File: config.mk
export PLATFORM = ihp-sg13g2
export DESIGN_NAME = lsu_wb_align
export DESIGN_NICKNAME = d
export VERILOG_FILES = /design/src/rtl/lsu_wb_align.sv
export SDC_FILE = /design/constraint.sdc
export NUM_CORES = 1
export LEC_CHECK = 0
export ABC_AREA = 1
export BUFFER_PORTS_ARGS = -buffer_cell sg13g2_buf_4
export CAP_MARGIN = 20
export CORE_MARGIN = 20
export CORE_UTILIZATION = 54
export CTS_BUF_LIST = sg13g2_buf_8
export DETAILED_ROUTE_END_ITERATION = 6
export PLACE_DENSITY_LB_ADDON = 0.05
export SETUP_SLACK_MARGIN = 0.05
export SLEW_MARGIN = 20
export SYNTH_ARGS = -nofsm -noshare
export SYNTH_HDL_FRONTEND = slang
export SYNTH_SLANG_ARGS = --single-unit
export TNS_END_PERCENT = 100
File: constraint.sdc
create_clock -name clk -period 1.4 [get_ports clk]
set_clock_uncertainty 0.1 [all_clocks]
set_input_delay 0 -clock clk [delete_from_list [all_inputs] [get_ports clk]]
set_output_delay 0 -clock clk [all_outputs]
set_load 0.1 [all_outputs]
File: src/rtl/lsu_wb_align.sv
// LSU writeback: waits for the load response, aligns and extends it, and writes the register file.
// Define LSU_WB_TIMEOUT_EN to abort a load whose response takes TIMEOUT_CYCLES S_WAIT cycles.
module lsu_wb_align #(
  parameter int unsigned XLEN           = 32,
  parameter int unsigned TIMEOUT_CYCLES = 16
) (
  input  logic            clk,
  input  logic            rst,
  input  logic            is_load_in,
  input  logic            zero_ext_in,
  input  logic            is_nop_in,
  input  logic [1:0]      size_in,
  input  logic [4:0]      rd_in,
  input  logic [1:0]      addr_lo_in,
  input  logic            mem_rvalid,
  input  logic [XLEN-1:0] mem_rdata,
  output logic            stall_out,
  output logic            rf_we,
  output logic [4:0]      rf_waddr,
  output logic [XLEN-1:0] rf_wdata,
  output logic            busy,
  output logic            timeout_err
);

  typedef enum logic [1:0] {
    S_IDLE  = 2'd0,
    S_WAIT  = 2'd1,
    S_WRITE = 2'd2
  } state_e;

  state_e          state_q;
  logic            stall_q;
  logic            rf_we_q;
  logic [4:0]      rf_waddr_q;
  logic [XLEN-1:0] rf_wdata_q;
  logic            zext_q;
  logic [1:0]      size_q;
  logic [4:0]      rd_q;
  logic [1:0]      addr_lo_q;
  logic            accept_s;
  logic [XLEN-1:0] wdata_d;

`ifdef LSU_WB_TIMEOUT_EN
  localparam int unsigned CNT_W = (TIMEOUT_CYCLES > 32'd2) ? $clog2(TIMEOUT_CYCLES) : 1;
  localparam logic [CNT_W-1:0] CNT_LAST = CNT_W'(TIMEOUT_CYCLES - 32'd1);

  logic [CNT_W-1:0] cnt_q;
  logic             timeout_err_q;
`endif

  // Halves ignore addr_lo[0]: misaligned halfword loads are not supported.
  function automatic logic [XLEN-1:0] align_extend(
    input logic [XLEN-1:0] data,
    input logic [1:0]      size,
    input logic [1:0]      off,
    input logic            zext
  );
    logic [7:0]      b;
    logic [15:0]     h;
    logic [XLEN-1:0] r;
    case (off)
      2'd0:    b = data[7:0];
      2'd1:    b = data[15:8];
      2'd2:    b = data[23:16];
      default: b = data[31:24];
    endcase
    h = off[1] ? data[31:16] : data[15:0];
    case (size)
      2'b00:   r = {{(XLEN-8){b[7] & ~zext}}, b};
      2'b01:   r = {{(XLEN-16){h[15] & ~zext}}, h};
      default: r = data;
    endcase
    return r;
  endfunction

  // Load acceptance and the aligned response for the captured load.
  always_comb begin
    accept_s = is_load_in & ~is_nop_in;
    wdata_d  = align_extend(mem_rdata, size_q, addr_lo_q, zext_q);
  end

  // Writeback FSM with registered outputs.
  always_ff @(posedge clk) begin
    if (rst) begin
      state_q    <= S_IDLE;
      stall_q    <= 1'b0;
      rf_we_q    <= 1'b0;
      rf_waddr_q <= 5'd0;
      rf_wdata_q <= '0;
      zext_q     <= 1'b0;
      size_q     <= 2'b00;
      rd_q       <= 5'd0;
      addr_lo_q  <= 2'b00;
`ifdef LSU_WB_TIMEOUT_EN
      cnt_q         <= '0;
      timeout_err_q <= 1'b0;
`endif
    end else begin
      rf_we_q <= 1'b0;
`ifdef LSU_WB_TIMEOUT_EN
      timeout_err_q <= 1'b0;
`endif
      case (state_q)
        S_IDLE, S_WRITE: begin
          if (accept_s) begin
            state_q   <= S_WAIT;
            stall_q   <= 1'b1;
            zext_q    <= zero_ext_in;
            size_q    <= size_in;
            rd_q      <= rd_in;
            addr_lo_q <= addr_lo_in;
`ifdef LSU_WB_TIMEOUT_EN
            cnt_q     <= '0;
`endif
          end else begin
            state_q <= S_IDLE;
            stall_q <= 1'b0;
          end
        end
        S_WAIT: begin
          // A response in the expiry cycle still wins over the timeout.
          if (mem_rvalid) begin
            state_q    <= S_WRITE;
            stall_q    <= 1'b0;
            rf_we_q    <= (rd_q != 5'd0);
            rf_waddr_q <= rd_q;
            rf_wdata_q <= wdata_d;
          end
`ifdef LSU_WB_TIMEOUT_EN
          else if (cnt_q == CNT_LAST) begin
            state_q       <= S_IDLE;
            stall_q       <= 1'b0;
            timeout_err_q <= 1'b1;
          end else begin
            cnt_q <= cnt_q + CNT_W'(1);
          end
`else
          else begin
            stall_q <= 1'b1;
          end
`endif
        end
        default: begin
          state_q <= S_IDLE;
          stall_q <= 1'b0;
        end
      endcase
    end
  end

  assign stall_out = stall_q;
  assign busy      = stall_q;
  assign rf_we     = rf_we_q;
  assign rf_waddr  = rf_waddr_q;
  assign rf_wdata  = rf_wdata_q;
`ifdef LSU_WB_TIMEOUT_EN
  assign timeout_err = timeout_err_q;
`else
  assign timeout_err = 1'b0;
`endif

endmodule

==> results.md, run 1 <==
- Outcome: finished, final reports clean
- Crit path required time: 1350 ps
- Critical path depth: 7
- Worst Setup End Kind: flop
- P per Cell Area: 480 mW/mm^2
- CP max stage cell: dfrbpq_1
- Flop pwr share: 0.583
- Design Area, Final: 0.00745 sq mm
- Top-count cell post-synth: a21oi_1
- IO Pins: 88
- Largest stage delay, worst path: 220 ps
- Wire length on Metal2: 7300 um
- Gr usage total: 0.101
- Initial core utilization: 0.572
- Synth warn: 1
- Power Internal: 2.78 mW
- Area share of the largest cell type after synthesis: 0.504
- Fmax: 797 MHz
- Drt first pass iters: 4
- Combinational family with the most area after synthesis: compound AO/OA/AOI/OAI gates
- CP Cell Sequence: inv_1, nor2_2, nand2_1, nand3_1, nand2_2, buf_2, a21oi_2
- # fillers: 319
- Crit path time final: 1250 ps
- Top cells by area, synth: dfrbpq_1 (50%), a21oi_1 (16%), nand2_1 (8.1%)
- Vias in the first global route: 2,900
- Synthesis-stage register bit count: 51
- Core ar.: 0.00867 sq mm
- Post-CTS Hold Fix Bufs: 36
- Rows: 24
- # port buffers: 86
- CTS tree: done
- Die Y: 136 um
- Placed Area: 0.00662 sq mm
- Initial antenna violation count: 0
- Setup TNS: 0 ps
- Clk slew on worst S/H paths: 30 ps
- Compound-Gate Fraction of Synth Area: 0.260
- Area grow syn2layout: 50.3%
- Post-synthesis mux area share: 0
- Max-fanout violation count: 0
- Worst Path Buf+Inv: 2
- RSZ-0062 raised after global routing: false
- Final global-route overflow total: 0
- Die Wd: 136 um
- Post_cts resized: 0
- Largest net degree at the start of global routing: 9
- Max-slew violation count: 0
- Worst Setup Path Type: reg -> reg
- Critical-path maximum fanout: 7
- Register area: 0.00250 sq mm
- Clock latency on the worst-skew pair: 170 ps
- Worst min path class: in -> reg
- Max_slew headroom: 0.880
- Logic pwr share: 0.179
- Clock Power Share: 0.237
- WHS Path Cells: 4
- Die area: 0.0184 sq mm
- Sw Ratio: 0.224
- Routed Antenna Nets: 0
- P_sw: 802 uW
- Gate Count Post-Synth: 332
- GPL Wtd Cong: 0.533
- Antenna diodes: 0
- Share of cells above drive strength 1: 0.235
- Drc violations: 0
- Largest delay share family, worst path: simple AND/OR/NAND/NOR gates
- Final Hold Fails: 0
- Metal3 WL: 5060 um
- Fin Hold WS: 12.4 ps
- Worst-case clock buffer depth: 2
- DR WL Metal4: 808 um
- Mapped cell area: 0.00496 sq mm
- Routed Wire Length: 13,200 um
- Worst vdd ir: 4.64 mV
- Root buffer cell: buf_8
- Area leader, netlist: dfrbpq_1
- Simple logic cell fraction of the synthesized area: 0.150
- Startpoint types: flop
- Post-synthesis sequential area ratio: 0.504
- Max Cap Viol: 0
- Setup Fix Bufs, Post-CTS: 0
- Worst-margin pin slew: 301 ps
- Synth cell types: 26
- Syn_area_per_cell: 14.9 sq um
- Final setup fails: 0
- Cts bufs inserted: 9
- Reg2reg path depth: 7
- Wire per inst: 24.8 um
- Clock Sink Count: 51
- Tapcells: 0
- Tcrit/Tclk final: 0.896
- DR iter-0 viols: 257
- Core Util, Final: 0.860
- LEAKAGE: 144 nW
- Main synth FF type: dfrbpq_1
- Number of vias per cell: 5.63
- Vias: 2,992
- H-tree levels: 3
- Post-DP HPWL: 10,000 um
- Top cells by count, synth: a21oi_1 (86), nand2_1 (55), dfrbpq_1 (51)
- Post-synthesis xor/xnor area fraction: 0.00293
- First-pass GRT wire length: 20,000 um
- Crit path DAT: 1200 ps
- Area of the multi-input gates: 0.00205 sq mm
- Final net count: 575
-- cell type report --
type,count,area share
tie,52,0.0507
inverter,27,0.0212
clock inverter,5,0.00365
sequential,51,0.335
multi-input combinational,229,0.275
timing repair buffer,158,0.286
clock buffer,9,0.0285
-- cells in the final DEF (no fill, tap or decap), types with 4 or more instances in the layout --
cell type      count
buf_8             10
nor3_1             8
nand2_1           55
dlygate4sd3_1     36
dfrbpq_1          51
nor2_1             7
nor2_2             4
buf_4             86
a21oi_1           86
o21ai_1           40
tiehi             51
a21oi_2           10
nand3_1            6
buf_1             27
buf_2              8
inv_1             28
-- tightest hold or removal path: stages --
cell     delay, ps
buf_4           60
nor2b_1         70
nor2_1          70
a21oi_1         60
-- worst paths after layout --
check	start	end	slack, ps
worst max register to register	size_q[0]	rf_wdata[28]	150
worst min register to register	rd_q[1]	rf_waddr[1]	210
worst max-delay path	size_q[0]	rf_wdata[28]	150
worst min-delay path	mem_rdata[0]	rf_wdata[0]	10
-- per-stage QoR --
| step | setup WS [ps] | std cells | total power [mW] |
|---|---|---|---|
| detailed placement | 182 | 481 | 2.67 |
| floorplan | 354 | 382 | 2.47 |
| CTS | 170 | 531 | 3.57 |
| global route | 50.7 | 531 | 3.68 |
| finish | 145 | 531 | 3.58 |
| global placement | 250 | 481 | 2.66 |
-- flip-flops by register name, summed over array words and instances, names as in the netlist --
signal     flops
addr_lo_q      2
busy           1
rd_q           5
rf_waddr       5
rf_wdata      32
rf_we          1
size_q         2
state_q        2
zext_q         1
-- cell families after synthesis --
group,count (synthesis)
and+or+nand+nor,92
buffers and inverters,50
xor gates and xnor gates,1
other,2
DFF,51
AOI/OAI and AO/OA,136
-- metal layers --
metal | global-route usage | share of wire | up-vias
Metal5 | 0 | 0.00023 | -
Metal1 | - | - | 1507
Metal3 | 0.129 | 0.38 | 130
Metal4 | 0.00182 | 0.061 | 2
Metal2 | 0.294 | 0.55 | 1353
-- power by group through the flow --
stage               clock network, mW  logic [mW]  registers (mW)
floorplan                           0       0.214            2.25
global placement                    0       0.553            2.10
detailed placement                  0       0.564            2.11
CTS                             0.856       0.630            2.09
global route                    0.908       0.683            2.09
finish                          0.850       0.641            2.09
Power figures use the tool's default switching activity.
==> inputs of run 2 (changes only) <==
--- a/config.mk
+++ b/config.mk
@@ -12,7 +12,8 @@
 export CORE_UTILIZATION = 54
 export CTS_BUF_LIST = sg13g2_buf_8
 export DETAILED_ROUTE_END_ITERATION = 6
-export PLACE_DENSITY_LB_ADDON = 0.05
+export GPL_TIMING_DRIVEN = 0
+export PLACE_DENSITY = 0.85
 export SETUP_SLACK_MARGIN = 0.05
 export SLEW_MARGIN = 20
 export SYNTH_ARGS = -nofsm -noshare
==> run 2 against run 1 <==
Sequential power hardly changed. Die area unchanged. Via count rose by 6.0%. Combinational power rose by 6.7%. Worst hold slack got worse by 7.1 ps. Setup slack worse by 60 ps. Critical endpoint unchanged.
==> results.md, run 2 (same netlist as run 1, synthesis figures left out) <==
- GR peak layer: Metal2
- Reg2Reg Setup Slack: 90 ps
- Worst-case clock buffer depth: 2
- Root buffer cell: buf_8
- Die Y: 136 um
- Worst vdd ir: 2.85 mV
- Worst Setup End Kind: flop
- H-tree levels: 3
- Area of the multi-input gates: 0.00207 sq mm
- Crit path time final: 1310 ps
- Drt first pass iters: 4
- Crit path required time: 1350 ps
- Register area: 0.00250 sq mm
- Post-DP HPWL: 10,600 um
- Die area: 0.0184 sq mm
- Routed Antenna Nets: 0
- Power Internal: 2.80 mW
- IO Pins: 88
- Worst Setup Path Type: reg -> reg
- Clock latency on the worst-skew pair: 180 ps
- # fillers: 286
- Max FFs per register: 32
- Fmax: 761 MHz
- Core ar.: 0.00867 sq mm
- Die Wd: 136 um
- Initial core utilization: 0.572
- Share of cells above drive strength 1: 0.258
- Sw Ratio: 0.229
- Startpoint types: flop
- Cts bufs inserted: 9
- Max-fanout violation count: 0
- Wire per inst: 26.3 um
- Rows: 24
- Outcome: finished, final reports clean
- Worst-margin pin slew: 258 ps
- Clock Power Share: 0.237
- Design Area, Final: 0.00761 sq mm
- Drc violations: 0
- LEAKAGE: 141 nW
- P_sw: 829 uW
- Largest net degree at the start of global routing: 9
- Most frequent cells in the layout: buf_4 (91), a21oi_1 (84), nand2_1 (54)
- Placed Area: 0.00673 sq mm
- GR Layer Usage Metal3: 0.149
- First-pass GRT wire length: 21,100 um
- Most common cell after layout, fill and taps aside: buf_4
- Tapcells: 0
- Max_slew headroom: 0.897
- Final Hold Fails: 0
- Critical-path maximum fanout: 8
- Gr usage total: 0.106
- Setup TNS: 0 ps
- Worst min path class: in -> reg
- Routed Wire Length: 14,300 um
- Antenna diodes: 0
- Vias: 3,172
- Crit path DAT: 1260 ps
- # port buffers: 86
- GR Util Metal4: 0.00337
- Vias in the first global route: 3,035
- Max-slew violation count: 0
- CTS tree: done
- Tcrit/Tclk final: 0.939
- P per Cell Area: 477 mW/mm^2
- Clock Sink Count: 51
- GPL Wtd Cong: 0.517
- Number of vias per cell: 5.85
- Final net count: 586
- Final setup fails: 0
- Grt Metal2 use: 0.288
- Flop pwr share: 0.575
- Core Util, Final: 0.878
- Initial antenna violation count: 0
- Clk slew on worst S/H paths: 30 ps
- Logic pwr share: 0.189
- Max Cap Viol: 0
- Area grow syn2layout: 53.6%
- Final global-route overflow total: 0
- RSZ-0062 raised after global routing: true
- DR iter-0 viols: 217
==> run 2: per-layer routing <==
metal	wire, um	part of all wire	up-vias
Metal1	-	-	1527
Metal2	7610	0.53	1460
Metal3	5490	0.39	183
Metal4	1150	0.081	2
Metal5	2	0.00014	-
==> run 2: critical path: stages, from the launching register on <==
cell and delay [ps]:
dfrbpq_1 210, buf_8 90, buf_2 120, nor3_1 130
nand2_1 90, nand3_1 60, nand2_2 90, buf_8 110
buf_4 120, a21oi_2 80
==> run 2: path summary, 6_finish.rpt <==
path | startpoint | to | cells past startpoint
worst min register to register | rd_q[0] | rd_q[0] | 2
worst min-delay path | mem_rdata[22] | rf_wdata[22] | 3
worst max-delay path | size_q[1] | rf_wdata[28] | 9
worst max register to register | size_q[1] | rf_wdata[28] | 9
==> run 2: power groups by stage <==
stage                     Combinational [mW]  Sequential, mW  Clock (mW)
after floorplan                        0.214            2.25           0
after global placement                 0.563            2.10           0
after detailed placement               0.588            2.10           0
after CTS                              0.657            2.08       0.865
after global routing                   0.724            2.09       0.920
final                                  0.684            2.08       0.860
==> run 2: through the flow <==
step | total power [mW] | cells | worst slack (ps) | hold WS, ps
6_report | 3.63 | 542 | 85.7 | 5.27
5_1_grt | 3.73 | 542 | 14.4 | 5.22
4_1_cts | 3.61 | 540 | 60.6 | 2.29
3_5_place_dp | 2.69 | 490 | -158 | 44.0
3_3_place_gp | 2.66 | 468 | 177 | 39.5
2_1_floorplan | 2.47 | 382 | 354 | -47.3
==> run 2: area by class of cell <==
class,count,area share
inverter,27,0.0210
clock buffer,9,0.0279
tie,52,0.0496
clock inverter,5,0.00358
buffer,23,0.0310
sequential,51,0.328
timing repair buffer,146,0.267
multi-input combinational,229,0.272
==> run 2: repair_timing <==
| action | 4_1_cts | 5_1_grt |
|---|---|---|
| endpoints found under the setup margin | 14 | 25 |
| gates cloned | 0 | 0 |
| pin swaps | 1 | 2 |
| hold buffers | 34 | 0 |
| setup buffers | 2 | 2 |
| gates resized for setup | 7 | 12 |
| endpoints found under the hold margin | 34 | 0 |
==> inputs of run 3 (changes only) <==
--- a/config.mk
+++ b/config.mk
@@ -6,14 +6,14 @@
 export NUM_CORES = 1
 export LEC_CHECK = 0
 export ABC_AREA = 1
-export BUFFER_PORTS_ARGS = -buffer_cell sg13g2_buf_4
 export CAP_MARGIN = 20
 export CORE_MARGIN = 20
-export CORE_UTILIZATION = 54
+export CORE_UTILIZATION = 64
 export CTS_BUF_LIST = sg13g2_buf_8
 export DETAILED_ROUTE_END_ITERATION = 6
+export DONT_BUFFER_PORTS = 1
 export GPL_TIMING_DRIVEN = 0
-export PLACE_DENSITY = 0.85
+export PLACE_DENSITY = 0.86
 export SETUP_SLACK_MARGIN = 0.05
 export SLEW_MARGIN = 20
 export SYNTH_ARGS = -nofsm -noshare
==> run 3 against run 2 <==
Flip-flop and latch count unchanged. First-iteration DRC count up 24%. Sequential power up 8%. Critical path type unchanged. Largest cell class unchanged.
==> results.md, run 3 (same netlist as run 1, synthesis figures left out) <==
- Outcome: finished, final reports clean
- RR Startpoint: addr_lo_q[1]
- WHS Path Cells: 4
- Routed Wire Length: 13,400 um
- Clock latency on the worst-skew pair: 170 ps
- Core Util, Final: 0.899
- Pre-CTS setup slack: -126 ps
- Design Area, Final: 0.00653 sq mm
- Tapcells: 0
- Largest net degree at the start of global routing: 9
- Fmax: 773 MHz
- Number of vias per cell: 6.25
- DR WL Metal4: 1250 um
- Cts bufs inserted: 9
- Share of cells above drive strength 1: 0.125
- # port buffers: 0
- DR iter-0 viols: 269
- Vias in the first global route: 2,860
- Most common cell after layout, fill and taps aside: a21oi_1
- Max-slew violation count: 0
- Initial antenna violation count: 0
- Reg2reg path depth: 9
- Flop pwr share: 0.640
- Power Internal: 2.71 mW
- Drc violations: 0
- Hold Startpoint: mem_rdata[25]
- P per Cell Area: 537 mW/mm^2
- Most frequent cells in the layout: a21oi_1 (85), nand2_1 (53), dfrbpq_1 (51), tiehi (51), dlygate4sd3_1 (44)
- GPL Wtd Cong: 0.529
- Placed Area: 0.00548 sq mm
- Crit path required time: 1340 ps
- P_sw: 799 uW
- Drt first pass iters: 4
- Endpoint, Worst Hold: rf_wdata[1]
- Core ar.: 0.00726 sq mm
- Root buffer cell: buf_8
- Worst-case clock buffer depth: 2
- Logic pwr share: 0.116
- Sw Ratio: 0.228
- Area grow syn2layout: 31.9%
- Worst vdd ir: 5.33 mV
- Vias: 2,906
- H-tree levels: 3
- Max_slew headroom: 0.815
- Clock Power Share: 0.243
- Antenna diodes: 0
- Initial core utilization: 0.682
- Clock Sink Count: 51
- Worst-margin pin slew: 463 ps
- Max Cap Viol: 0
- Die area: 0.0164 sq mm
- Finished Layout Cells: 465
- Final WS setup: 106 ps
- Clk slew on worst S/H paths: 30 ps
- Routed Antenna Nets: 0
- CTS tree: done
- Crit path DAT: 1240 ps
- Final Power: 3.51 mW
- Wire per inst: 28.8 um
- Worst min path class: in -> reg
- Wire length on Metal2: 6900 um
- Rows: 22
- Die Y: 128 um
- Reg-to-Reg End: rf_wdata[2]
- Worst Setup Path Type: reg -> reg
- Metal3 WL: 5210 um
- Final global-route overflow total: 0
- Startpoint types: flop
- Post-DP HPWL: 9480 um
- Final net count: 509
- RSZ-0062 raised after global routing: false
- Max FFs per register: 32
- Worst Setup End Kind: flop
- IO Pins: 88
- Gr usage total: 0.114
- Crit path time final: 1290 ps
- Final Hold Fails: 0
- First-pass GRT wire length: 20,200 um
- Final setup fails: 0
- Critical-path maximum fanout: 8
- Placed Cells: 404
- Die Wd: 128 um
- LEAKAGE: 104 nW
- Max-fanout violation count: 0
- Reg2Reg Setup Slack: 110 ps
- Tcrit/Tclk final: 0.925
[run 3: cell types whose count changed in the layout (fill, tap and decap cells not counted), sizes merged]
cell         delta
buf            -87
dlygate4sd3    +10
[run 3: cell type report]
class	count	area, sq um
Clock buffer	9	212
Clock inverter	5	27.2
Tie cell	52	377
Timing Repair Buffer	69	947
Multi-Input combinational cell	229	2080
Buffer	23	236
Fill cell	214	731
Inverter	27	160
Sequential cell	51	2500
[run 3: worst max-delay path, stage by stage (launching register included)]
cell and delay (ps):
dfrbpq_1 210, buf_4 110, buf_2 120, buf_2 110, buf_4 120, o21ai_1 90, nand2_1 60, nand2_1 60
a21oi_1 80, a21oi_1 90
[run 3: power by group through the flow]
stage / clock (mW) / sequential [mW] / combinational [mW]
2_1_floorplan: 0 / 2.25 / 0.214
3_3_place_gp: 0 / 2.26 / 0.262
3_5_place_dp: 0 / 2.27 / 0.284
4_1_cts: 0.855 / 2.25 / 0.375
5_1_grt: 0.916 / 2.25 / 0.440
6_report: 0.853 / 2.25 / 0.408
[run 3: per-layer routing]
metal	global-route usage	share of wire	vias up
Metal5	0	0.0036	-
Metal3	0.153	0.39	183
Metal2	0.313	0.51	1341
Metal1	-	-	1375
Metal4	0.0131	0.093	7
[run 3: worst max-delay path by stage]
stage	from	end	slack, ps	cells past startpoint
after floorplan	addr_lo_q[0]	rf_wdata[22]	350	7
after global placement	addr_lo_q[0]	rf_wdata[22]	190	7
after detailed placement	size_q[1]	rf_wdata[22]	-130	9
after CTS	rst	rf_wdata[3]	50	8
after global routing	addr_lo_q[1]	rf_wdata[2]	30	9
final	addr_lo_q[1]	rf_wdata[2]	110	9
[run 3: what timing repair did]
action,in CTS,in global routing
pin swaps,1,1
gates cloned,0,0
resized for setup,4,20
hold endpoints to repair,45,0
setup endpoints to repair,18,31
setup buffers,2,1
hold buffers,44,0
[run 3: per-stage QoR]
step                hold WS [ps]  TNS (ps)
global placement           -45.1         0
finish                      16.9         0
detailed placement         -41.1      -909
floorplan                  -47.3         0
CTS                        0.523         0
global route                29.8         0
